===== config.mk =====
export PLATFORM = ihp-sg13g2
export DESIGN_NAME = cmp_share_arb
export DESIGN_NICKNAME = d
export VERILOG_FILES = /design/src/rtl/cmp_pkg.sv /design/src/rtl/cmp_unit.sv /design/src/rtl/cmp_share_arb.sv
export SDC_FILE = /design/constraint.sdc
export NUM_CORES = 1
export LEC_CHECK = 0
export BUFFER_PORTS_ARGS = -buffer_cell sg13g2_buf_2
export CORE_MARGIN = 17
export CORE_UTILIZATION = 45
export CTS_BUF_LIST = sg13g2_buf_16
export DETAILED_ROUTE_END_ITERATION = 6
export PLACE_DENSITY_LB_ADDON = 0.15
export SETUP_SLACK_MARGIN = 0.3
export SYNTH_ARGS = -nofsm -noshare
export SYNTH_HDL_FRONTEND = slang
export SYNTH_SLANG_ARGS = --single-unit

===== constraint.sdc =====
create_clock -name clk -period 1.8 [get_ports clk]
set_input_delay 0.27 -clock clk [delete_from_list [all_inputs] [get_ports clk]]
set_output_delay 0.27 -clock clk [all_outputs]
set_load 0.03 [all_outputs]

===== src/rtl/cmp_pkg.sv =====
// Shared definitions for the comparator-sharing arbiter.
// Holds the op-code encodings, the sequencer state encodings and the op-code width.
package cmp_pkg;

    localparam int OPW = 3;

    localparam logic [OPW-1:0] OP_LT   = 3'd0;
    localparam logic [OPW-1:0] OP_GT   = 3'd1;
    localparam logic [OPW-1:0] OP_LE   = 3'd2;
    localparam logic [OPW-1:0] OP_GE   = 3'd3;
    localparam logic [OPW-1:0] OP_EQ   = 3'd4;
    localparam logic [OPW-1:0] OP_NEQ  = 3'd5;
    localparam logic [OPW-1:0] OP_CEQ  = 3'd6;
    localparam logic [OPW-1:0] OP_CNEQ = 3'd7;

    localparam logic [1:0] S_IDLE = 2'd0;
    localparam logic [1:0] S_EXEC = 2'd1;
    localparam logic [1:0] S_RESP = 2'd2;

endpackage


===== src/rtl/cmp_unit.sv =====
// Combinational unsigned relational/equality comparator; the single shared resource.
// Ports:
//   a, b : W-bit unsigned operands
//   op   : op code (LT, GT, LE, GE, EQ, NEQ, CEQ, CNEQ)
//   res  : 1-bit comparison result
module cmp_unit
    import cmp_pkg::*;
#(
    parameter int W = 4
) (
    input  logic [W-1:0]   a,
    input  logic [W-1:0]   b,
    input  logic [OPW-1:0] op,
    output logic           res
);

    always_comb begin
        res = 1'b0;
        case (op)
            OP_LT:   res = (a <  b);
            OP_GT:   res = (a >  b);
            OP_LE:   res = (a <= b);
            OP_GE:   res = (a >= b);
            OP_EQ:   res = (a == b);
            OP_NEQ:  res = (a != b);
            // Case equality always resolves to 0/1, even with X/Z operands.
            OP_CEQ:  res = (a === b);
            OP_CNEQ: res = (a !== b);
            default: res = 1'b0;
        endcase
    end

endmodule


===== src/rtl/cmp_share_arb.sv =====
// Round-robin arbiter and sequencer sharing one comparator among NREQ requesters.
//
// state  | meaning
// IDLE   | no operation in flight; arbitrate among requesters
// EXEC   | comparator evaluates latched operands; result registered at the edge
// RESP   | result presented; on handshake, count it and optionally re-arbitrate
//
// Ports:
//   clk, rst             : clock, synchronous active-high reset
//   req_valid/req_ready  : per-requester handshake (req_ready one-hot or zero)
//   req_a, req_b, req_op : packed per-requester operands and op codes
//   rsp_valid/rsp_ready  : result handshake
//   rsp_id, rsp_res, rsp_op : owner id, comparison result, executed op
//   cmp_count            : saturating count of completed responses
module cmp_share_arb
    import cmp_pkg::*;
#(
    parameter int NREQ = 4,
    parameter int W    = 4,
    parameter int IDW  = 2,
    parameter int CNTW = 16
) (
    input  logic              clk,
    input  logic              rst,
    input  logic [NREQ-1:0]   req_valid,
    output logic [NREQ-1:0]   req_ready,
    input  logic [NREQ*W-1:0] req_a,
    input  logic [NREQ*W-1:0] req_b,
    input  logic [NREQ*3-1:0] req_op,
    output logic              rsp_valid,
    input  logic              rsp_ready,
    output logic [IDW-1:0]    rsp_id,
    output logic              rsp_res,
    output logic [OPW-1:0]    rsp_op,
    output logic [CNTW-1:0]   cmp_count
);

    logic [1:0]     state;
    logic [IDW-1:0] ptr;
    logic [W-1:0]   a_q;
    logic [W-1:0]   b_q;
    logic [OPW-1:0] op_q;
    logic [IDW-1:0] id_q;
    logic           cmp_res;

    logic           arb_en;
    logic           found;
    logic           take;
    logic [IDW-1:0] win;

    function automatic logic [IDW-1:0] rr_idx(input logic [IDW-1:0] p, input int k);
        int s;
        s = int'(p) + k;
        if (s >= NREQ) s = s - NREQ;
        return IDW'(s);
    endfunction

    cmp_unit #(.W(W)) u_cmp (
        .a   (a_q),
        .b   (b_q),
        .op  (op_q),
        .res (cmp_res)
    );

    // Arbitration is open in IDLE and in the RESP cycle where the result handshakes.
    assign arb_en = !rst && ((state == S_IDLE) ||
                             (state == S_RESP && rsp_valid && rsp_ready));

    // Scan from the farthest offset down so the nearest valid requester to ptr wins.
    always_comb begin
        found = 1'b0;
        win   = '0;
        for (int k = NREQ - 1; k >= 0; k--) begin
            if (req_valid[rr_idx(ptr, k)]) begin
                found = 1'b1;
                win   = rr_idx(ptr, k);
            end
        end
    end

    assign take      = arb_en && found;
    assign req_ready = take ? (NREQ'(1) << win) : '0;

    always_ff @(posedge clk) begin
        if (rst) begin
            state     <= S_IDLE;
            ptr       <= '0;
            a_q       <= '0;
            b_q       <= '0;
            op_q      <= '0;
            id_q      <= '0;
            rsp_valid <= 1'b0;
            rsp_id    <= '0;
            rsp_res   <= 1'b0;
            rsp_op    <= '0;
            cmp_count <= '0;
        end else begin
            if (take) begin
                a_q  <= req_a[win*W +: W];
                b_q  <= req_b[win*W +: W];
                op_q <= req_op[win*3 +: 3];
                id_q <= win;
                ptr  <= (win == IDW'(NREQ - 1)) ? '0 : win + IDW'(1);
            end

            case (state)
                S_IDLE: begin
                    if (take) state <= S_EXEC;
                end
                S_EXEC: begin
                    rsp_res   <= cmp_res;
                    rsp_id    <= id_q;
                    rsp_op    <= op_q;
                    rsp_valid <= 1'b1;
                    state     <= S_RESP;
                end
                S_RESP: begin
                    if (rsp_ready) begin
                        rsp_valid <= 1'b0;
                        if (cmp_count != '1) cmp_count <= cmp_count + CNTW'(1);
                        state <= take ? S_EXEC : S_IDLE;
                    end
                end
                default: state <= S_IDLE;
            endcase
        end
    end

endmodule


==> impl_metrics.py, run 1 <==
metrics = {
    "floorplanning": {
        "num_io_pins": 78,
        "taps": 0,
        "initial_core_util_pct": 47.1,
        "core_area_um2": 9300,
        "rows": 25,
        "die-area_um2": 17600,
        "die_h_um": 133,
        "die_x_um": 133,
    },
    "logic_synthesis": {
        "synth_cells": 260,
        "synth_top_area_cell": "dfrbpq_1",
        "synth_common_cells": "dfrbpq_1, nor2_1, nand2_1",
        "yosysTopAreaCellShare_pct": 44.7,
        "synth.cell_area_um2": 4380,
        "synthDistinctLibCells": 31,
        "syn_area_per_cell_um2": 16.9,
        "ys_warn_count": 1,
        "yosysMostFrequentCell": "dfrbpq_1",
        "synth_seq_cells": 40,
        "synth_ff_type": "dfrbpq_1",
        "seq_area_frac_synth_pct": 44.7,
        "ys_top_cells_by_area": "dfrbpq_1, mux4_1, nor2_1",
    },
    "detailed_routing": {
        "vias": 2102,
        "first_pass_iters": 4,
        "viasPerCell": 5.34,
        "routed_wl_mm": 8.73,
        "drtIter0Drc": 109,
        "drc": 0,
        "wl_per_cell_um": 22.1,
        "final_antenna_net_count": 0,
    },
    "sta": {
        "drv_fanout": 0,
        "final-hold-violation-count": 0,
        "max_freq_ghz": 0.699,
        "setup_viol": 0,
        "period_share_pct": 79.5,
        "slew_headroom_pct": 85.5,
        "finalWorstSetupSlack_ps": 369,
        "maxSlewViolCount": 0,
        "whs_ps": 293,
        "tns_ps": 0,
        "tightest_slew_ps": 365,
        "timing.clock.skew_ps": 1.90,
        "finalWorstPathRequiredPeriod_ps": 1430,
        "rsz0062_at_grt": "true",
    },
    "placed_design": {
        "hpwl_mm": 6.98,
        "dp.cells": 380,
        "port_buffers": 77,
        "pre_cts_ws_ps": 248,
        "finalWeightedCongestion": 0.580,
    },
    "worst_setup_path": {
        "worst_path_max_delay_cell": "or4_1",
        "start_kind": "input port",
        "critPathKind": "input port to output pin",
        "crit_path_cell_trace": "buf_2, or2_1, nor3_1, or4_1, inv_1, nand2b_1, nor2_1, buf_2",
        "crit_fanout": 7,
        "cp.arrival_ps": 1160,
        "crit_path_end_kind": "output pin",
        "slowest_delay_ps": 180,
        "path_common_cell": "buf_2",
        "cp.required_ps": 1530,
    },
    "clock_tree": {
        "cts_tree": "built",
        "h-tree-depth": 3,
        "cts_root_buf": "buf_16",
        "numCtsBuffers": 9,
        "clockBufferDepth": 2,
        "cts_sinks": 40,
        "cts.reportedPaths.clkPinSlew_ps": 20,
        "insertion_delay_ps": 160,
    },
    "finish": {
        "fillCellCount": 478,
        "drive_above_1_share_pct": 24.4,
        "areaGrowthSynthToFinish_pct": 33.5,
        "fin_nets": 447,
        "antennaDiodeCount": 0,
        "instances_no_fill": 394,
    },
    "power": {
        "cellPowerDensity_nw_per_um2": 477,
        "power_uw": 2790,
        "p_leak_uw": 0.253,
        "ir_worst_vdd_uv": 9980,
    },
    "grt": {
        "metal4_usage_pct": 0,
        "grt_use_total_pct": 7.10,
        "grt_use_metal2_pct": 17.6,
        "grt_start_max_net_pins": 9,
        "grt_pass1_vias": 2252,
        "busiest_layer": "Metal2",
        "antenna_found_initial": 0,
        "gr-total-overflow": 0,
        "globalRoutemetal3Util_pct": 11.5,
        "grt_pass1_wl_mm": 14.0,
    },
    "flow_run": {
        "cap_violations": 0,
    },
    "worst_hold_path": {
        "worstHoldPathType": "register to register",
    },
    "outcome": {
        "status": "completed",
    },
}
per-stage QoR:
stage	util, %	instance area, um2
floorplan	-	4670
global placement	57.9	5390
global route	62.9	5850
detailed placement	57.9	5390
CTS	62.3	5790
finish	62.9	5850
path summary, 6_finish.rpt:
| kind | startpoint | end | slack [ps] | cells after the start |
|---|---|---|---|---|
| worst max register to register | ptr[1]$_SDFFE_PP0P_ | b_q[3]$_SDFFE_PP0P_ | 470 | 7 |
| worst min-delay path | rsp_op[1]$_SDFFE_PP0P_ | rsp_op[1]$_SDFFE_PP0P_ | 290 | 2 |
| worst min register to register | rsp_op[1]$_SDFFE_PP0P_ | rsp_op[1]$_SDFFE_PP0P_ | 290 | 2 |
| worst max-delay path | req_valid[3] | req_ready[0] | 370 | 8 |
repair_timing:
| item | CTS | global route |
|---|---|---|
| gates resized for setup | 0 | 7 |
| setup buffers | 0 | 5 |
| endpoints found under the setup margin | 0 | 10 |
| hold buffers | 0 | 0 |
layer usage:
metal / wire length [um] / up-vias / share of wire [%]
Metal5: 0 / - / 0
Metal2: 4740 / 895 / 54
Metal3: 3890 / 26 / 45
Metal4: 91 / 0 / 1.0
Metal1: - / 1181 / -
state kept, by name (all words and copies together), names as in the netlist, 2 cells and up:
name	count
cmp_count	16
a_q	4
b_q	4
op_q	3
rsp_op	3
id_q	2
ptr	2
rsp_id	2
state	2
cells in the final DEF, fill, tap and decap left out, types with 12 or more instances in the layout:
| cell type | n |
|---|---|
| nor2b_1 | 13 |
| nor2_1 | 22 |
| a21oi_1 | 19 |
| nand2_1 | 21 |
| dfrbpq_1 | 39 |
| tiehi | 40 |
| buf_2 | 80 |
| inv_1 | 18 |
| buf_1 | 18 |
| o21ai_1 | 12 |
worst max-delay path: cells and delay by family:
| family | cells | cell delay (ps) |
|---|---|---|
| buf+inv | 3 | 340 |
| simple gates | 5 | 560 |
layout make-up:
type	count	area, um2	share of cell area (%)
Timing Repair Buffer	98	856	14.6
Tie cell	40	290	4.96
Clock buffer	9	408	6.98
Inverter	18	98.0	1.67
Sequential cell	40	1960	33.5
Multi-Input combinational cell	189	2240	38.2
logic make-up after synthesis:
logic type,Yosys count,synth area share [%]
xor+xnor,12,3.97
buf+inv,30,4.51
other cells,1,0.166
simple gates,116,24.0
compound gates,42,9.73
flops,40,44.7
mux,19,12.9
report_power, final:
part | internal [uW] | total, uW | switching (uW)
Sequential | 1310 | 1350 | 47.5
Clock | 725 | 1000 | 278
Combinational | 242 | 437 | 195
Total | 2270 | 2790 | 520
No activity file was read; power rests on OpenSTA's default activity.
==> run 2: changes to the inputs <==
==> constraint.sdc (replaced) <==
create_clock -name clk -period 1.2 [get_ports clk]
set_input_delay 0.18 -clock clk [delete_from_list [all_inputs] [get_ports clk]]
set_output_delay 0.18 -clock clk [all_outputs]
set_load 0.03 [all_outputs]
==> run 2 against run 1 <==
The run now ends with setup timing unresolved; global-route usage is 0.85 points higher; sequential share of layout area is 4.5 points lower; worst hold slack worse by 4.8 ps; via count is 15% higher; cell count is 19% higher; clock-buffer cell count stayed put; combinational power is 110% higher; register-to-register slack worse by 500 ps; routed wire length is 15% higher; total power is 61% higher; clock power is 55% higher; critical path type is now register to output pin.
==> impl_metrics.py, run 2 (synthesis results as in run 1) <==
metrics = {
    "grt": {
        "grt_pass1_wl_mm": 16.0,
        "antenna_found_initial": 0,
        "grt_pass1_vias": 2507,
        "grt_start_max_net_pins": 9,
        "grt_use_total_pct": 7.95,
        "gr-total-overflow": 0,
    },
    "worst_hold_path": {
        "min_path_cells": 4,
        "holdPathEnd": "state[1]$_SDFFE_PP0P_",
        "worstHoldPathType": "input port to register",
        "hp-start": "rsp_ready",
    },
    "clock_tree": {
        "cts_sinks": 40,
        "h-tree-depth": 3,
        "cts.reportedPaths.clkPinSlew_ps": 20,
        "clockBufferDepth": 2,
        "insertion_delay_ps": 160,
        "cts_root_buf": "buf_16",
        "hold_buffers": 0,
        "cts_tree": "built",
        "numCtsBuffers": 9,
    },
    "worst_setup_path": {
        "crit_fanout": 6,
        "reg2reg_depth": 7,
        "cp.arrival_ps": 1070,
        "start_kind": "register",
        "crit_path_end_kind": "output pin",
        "r2r_start": "ptr[0]$_SDFFE_PP0P_",
        "crit_path_cell_trace": "nand2b_1, nand4_1, nand2_2, buf_8, nand2_2, nor2_2, buf_8",
        "reg2reg_to": "b_q[1]$_SDFFE_PP0P_",
        "r2r_setup_slack_ps": -30,
        "worst_path_max_delay_cell": "dfrbpq_2",
        "slowest_delay_ps": 220,
        "critPathKind": "register to output pin",
        "cp.required_ps": 1020,
    },
    "finish": {
        "fin_util_pct": 74.1,
        "antennaDiodeCount": 0,
        "fin_nets": 516,
        "seq_area_um2": 2000,
        "regMostFlops": "cmp_count",
        "multi_input_area_um2": 2350,
        "final_cell_mix": "buf_2, buf_1, tiehi",
        "reg_top3": "cmp_count x16, a_q x4, b_q x4",
        "areaGrowthSynthToFinish_pct": 57.1,
        "final_common_cell": "buf_2",
        "largest_reg_flops": 16,
        "instances_no_fill": 470,
        "drive_above_1_share_pct": 35.7,
        "fillCellCount": 424,
    },
    "sta": {
        "tightest_slew_ps": 190,
        "drv_fanout": 0,
        "timing.clock.skew_ps": 3.72,
        "maxSlewViolCount": 0,
        "period_share_pct": 104,
        "finalWorstPathRequiredPeriod_ps": 1250,
        "max_freq_ghz": 0.803,
        "slew_headroom_pct": 92.4,
        "rsz0062_at_grt": "true",
        "tns_ps": -134,
        "final-hold-violation-count": 0,
        "setup_viol": 5,
        "finalWorstSetupSlack_ps": -45.5,
    },
    "floorplanning": {
        "num_io_pins": 78,
        "initial_core_util_pct": 47.1,
        "core_area_um2": 9300,
        "taps": 0,
        "die_h_um": 133,
        "rows": 25,
        "die_x_um": 133,
        "die-area_um2": 17600,
    },
    "detailed_routing": {
        "final_antenna_net_count": 0,
        "first_pass_iters": 4,
        "routed_wl_mm": 10.1,
        "drtIter0Drc": 136,
        "viasPerCell": 5.13,
        "wl_per_cell_um": 21.4,
        "vias": 2410,
        "drc": 0,
    },
    "outcome": {
        "status": "complete, but fails checks",
        "violations": "setup timing",
    },
    "power": {
        "power_uw": 4490,
        "p_leak_uw": 0.205,
        "cellPowerDensity_nw_per_um2": 653,
        "ir_worst_vdd_uv": 6460,
    },
    "placed_design": {
        "dp.cells": 405,
        "hpwl_mm": 7.40,
        "port_buffers": 77,
        "finalWeightedCongestion": 0.554,
    },
    "flow_run": {
        "cap_violations": 0,
    },
}
run 2: cell count changes in the layout (fill, tap and decap cells not counted), sizes merged:
cell  delta
buf     +69
inv      +7
run 2: worst max-delay path by stage:
stage                                   start                          to  cells after the start
global placement                 req_valid[2]         a_q[1]$_SDFFE_PP0P_                      7
global route              ptr[0]$_SDFFE_PP0P_                req_ready[1]                      7
CTS                       ptr[0]$_SDFFE_PP0P_                req_ready[0]                      7
finish                    ptr[0]$_SDFFE_PP0P_                req_ready[1]                      7
detailed placement               req_valid[0]        op_q[0]$_SDFFE_PP0P_                      8
floorplan           cmp_count[2]$_SDFFE_PP0P_  cmp_count[12]$_SDFFE_PP0P_                      5
run 2: where the power goes:
group / internal, uW / switching (uW)
registers: 1970 / 68.4
logic: 544 / 365
clock network: 1110 / 440
run 2: layer usage:
metal | GRT usage [%] | wire (um) | share of wire, %
Metal4 | 0 | 213 | 2.1
Metal2 | 21.0 | 5630 | 56
Metal5 | 0 | 0 | 0
Metal3 | 11.9 | 4230 | 42
run 2: cell type report:
| class | instances | share of cell area, % |
|---|---|---|
| Tie cell | 40 | 4.21 |
| Clock inverter | 7 | 0.553 |
| Multi-Input combinational cell | 189 | 34.1 |
| Sequential cell | 40 | 29.0 |
| Timing Repair Buffer | 167 | 24.6 |
| Clock buffer | 9 | 5.93 |
| Inverter | 18 | 1.61 |
run 2: metrics by stage:
stage / hold WS (ps) / worst slack (ps) / area, um2
2_1_floorplan: 273 / 39.5 / 4840
3_3_place_gp: 286 / -22.2 / 5700
3_5_place_dp: 290 / -57.5 / 5700
4_1_cts: 268 / -14.5 / 6670
5_1_grt: 291 / -135 / 6890
6_report: 288 / -45.5 / 6890
run 2: worst max-delay path, delay by kind of cell (launching register included):
| kind | cells | cell delay, ps |
|---|---|---|
| buf+inv | 2 | 180 |
| flops | 1 | 220 |
| simple gates | 5 | 500 |
run 2: repair_timing:
action	in CTS	in global routing
pin swaps	24	7
setup endpoints to repair	36	41
setup buffers	37	12
gates resized for setup	47	22
==> run 3: changes to the inputs <==
--- a/config.mk
+++ b/config.mk
@@ -6,6 +6,7 @@
 export NUM_CORES = 1
 export LEC_CHECK = 0
 export BUFFER_PORTS_ARGS = -buffer_cell sg13g2_buf_2
+export CORE_ASPECT_RATIO = 1.5
 export CORE_MARGIN = 17
 export CORE_UTILIZATION = 45
 export CTS_BUF_LIST = sg13g2_buf_16
==> constraint.sdc (replaced) <==
create_clock -name clk -period 1.6 [get_ports clk]
set_input_delay 0.24 -clock clk [delete_from_list [all_inputs] [get_ports clk]]
set_output_delay 0.24 -clock clk [all_outputs]
set_load 0.03 [all_outputs]
==> run 3 against run 2 <==
The flow now finishes without violations; first-iteration DRC count fell by 12%; total power is 29% lower; routed wire length decreased by 11%; via count shrank 7.0%; critical path type is now register to register; critical endpoint is now ptr[1]$_SDFFE_PP0P_; largest cell class unchanged.
==> impl_metrics.py, run 3 (synthesis results as in run 1) <==
metrics = {
    "outcome": {
        "status": "completed",
    },
    "floorplanning": {
        "taps": 0,
        "rows": 31,
        "die_x_um": 115,
        "die-area_um2": 17700,
        "num_io_pins": 78,
        "initial_core_util_pct": 46.7,
        "core_area_um2": 9390,
        "die_h_um": 155,
    },
    "clock_tree": {
        "cts_root_buf": "buf_16",
        "numCtsBuffers": 9,
        "h-tree-depth": 3,
        "cts_sinks": 40,
        "insertion_delay_ps": 160,
        "hold_buffers": 0,
        "clockBufferDepth": 2,
        "cts.reportedPaths.clkPinSlew_ps": 20,
        "cts_tree": "built",
    },
    "sta": {
        "setup_viol": 0,
        "period_share_pct": 79.8,
        "maxSlewViolCount": 0,
        "finalWorstPathRequiredPeriod_ps": 1280,
        "final-hold-violation-count": 0,
        "tightest_slew_ps": 259,
        "tns_ps": 0,
        "rsz0062_at_grt": "true",
        "drv_fanout": 0,
        "slew_headroom_pct": 89.7,
        "timing.clock.skew_ps": 2.50,
        "max_freq_ghz": 0.783,
    },
    "worst_setup_path": {
        "crit_path_end_kind": "register",
        "reg2reg_depth": 12,
        "reg2reg_to": "ptr[1]$_SDFFE_PP0P_",
        "worst_path_max_delay_cell": "dfrbpq_2",
        "start_kind": "register",
        "r2r_start": "ptr[0]$_SDFFE_PP0P_",
        "critPathKind": "register to register",
        "path_common_cell": "buf_1",
        "cp.arrival_ps": 1310,
        "crit_fanout": 6,
        "cp.required_ps": 1640,
        "slowest_delay_ps": 210,
        "r2r_setup_slack_ps": 320,
        "crit_path_cell_trace": "inv_1, a221oi_1, buf_1, buf_1, buf_1, buf_1, buf_1, buf_1, buf_1, nor4_2, nor3_2, nor3_1",
        "cp_top_family": "buffers and inverters",
        "cp_num_buf_inv": 8,
        "worstSetupPathDepth": 12,
    },
    "power": {
        "p_leak_uw": 0.236,
        "p_comb_share_pct": 17.6,
        "p_sw_uw": 590,
        "ir_worst_vdd_uv": 13900,
        "switching_share_pct": 18.4,
        "p_clk_share_pct": 34.9,
        "p_int_uw": 2610,
        "power_uw": 3200,
        "seqPwrFrac_pct": 47.5,
        "cellPowerDensity_nw_per_um2": 513,
    },
    "grt": {
        "grt_pass1_wl_mm": 14.3,
        "antenna_found_initial": 0,
        "gr-total-overflow": 0,
        "grt_pass1_vias": 2332,
        "grt_start_max_net_pins": 9,
        "grt_use_total_pct": 7.14,
    },
    "placed_design": {
        "port_buffers": 77,
        "placed_cell_area_um2": 5450,
        "hpwl_mm": 7.02,
        "finalWeightedCongestion": 0.579,
    },
    "finish": {
        "fin_area_um2": 6250,
        "drive_above_1_share_pct": 27.7,
        "final_cell_mix": "buf_2, buf_1, tiehi",
        "final_common_cell": "buf_2",
        "largest_reg_flops": 16,
        "areaGrowthSynthToFinish_pct": 42.6,
        "reg_top3": "cmp_count x16, a_q x4, b_q x4",
        "antennaDiodeCount": 0,
        "fin_nets": 475,
        "regMostFlops": "cmp_count",
    },
    "worst_hold_path": {
        "hp-start": "rsp_op[0]$_SDFFE_PP0P_",
        "holdPathEnd": "rsp_op[0]$_SDFFE_PP0P_",
        "worstHoldPathType": "register to register",
        "min_path_cells": 2,
    },
    "flow_run": {
        "cap_violations": 0,
    },
    "detailed_routing": {
        "drc": 0,
        "drtIter0Drc": 120,
        "final_antenna_net_count": 0,
        "wl_per_cell_um": 21.3,
        "viasPerCell": 5.31,
        "vias": 2241,
        "first_pass_iters": 4,
        "routed_wl_mm": 8.99,
    },
}
==> run 3: cell types whose count changed in the layout (fill, tap and decap cells not counted), sizes merged <==
cell / previous run / this run
buf: 176 / 135
inv: 25 / 18
==> run 3: worst register-to-register path: stages (launching register included) <==
cell and delay (ps):
dfrbpq_2 210, inv_1 40, a221oi_1 200, buf_1 120, buf_1 80, buf_1 70
buf_1 60, buf_1 60, buf_1 60, buf_1 70, nor4_2 40, nor3_2 80
nor3_1 50
==> run 3: metrics by stage <==
step	utilization, %	hold slack, ps	setup slack [ps]	std cells
2_1_floorplan	-	273	248	299
3_3_place_gp	58.0	284	166	384
3_5_place_dp	58.0	291	106	384
4_1_cts	63.6	296	296	407
5_1_grt	66.5	315	232	422
6_report	66.5	295	323	422
==> run 3: power groups by stage <==
| stage | Clock, uW | Combinational (uW) | Sequential, uW |
|---|---|---|---|
| 3_5_place_dp | 0 | 489 | 1530 |
| 3_3_place_gp | 0 | 480 | 1530 |
| 6_report | 1120 | 564 | 1520 |
| 5_1_grt | 1170 | 616 | 1530 |
| 2_1_floorplan | 0 | 360 | 1530 |
| 4_1_cts | 1140 | 511 | 1520 |
==> run 3: how the worst max path moves through the flow <==
stage,slack (ps),end,startpoint
2_1_floorplan,250,req_ready[2],req_valid[2]
3_3_place_gp,170,b_q[0]$_SDFFE_PP0P_,req_valid[2]
3_5_place_dp,110,a_q[0]$_SDFFE_PP0P_,req_valid[2]
4_1_cts,300,req_ready[2],state[1]$_SDFFE_PP0P_
5_1_grt,230,ptr[1]$_SDFFE_PP0P_,ptr[1]$_SDFFE_PP0P_
6_report,320,ptr[1]$_SDFFE_PP0P_,ptr[0]$_SDFFE_PP0P_
==> run 3: what timing repair did <==
item,in CTS,in global routing
setup buffers,14,15
gates cloned,0,0
setup endpoints to repair,11,28
pin swaps,4,12
resized for setup,8,31
==> run 3: cell type report <==
type | instances | area (um2)
fillers | 484 | 3140
multi-input cells | 189 | 2280
flip-flops and latches | 40 | 1970
repair buffers | 126 | 1190
clock buffers | 9 | 408
tie cells | 40 | 290
inverters | 18 | 107
==> run 3: metal layers <==
metal	GRT usage [%]	routed length (um)
Metal2	19.0	5390
Metal3	10.3	3430
Metal4	0.104	170
Metal5	0	0
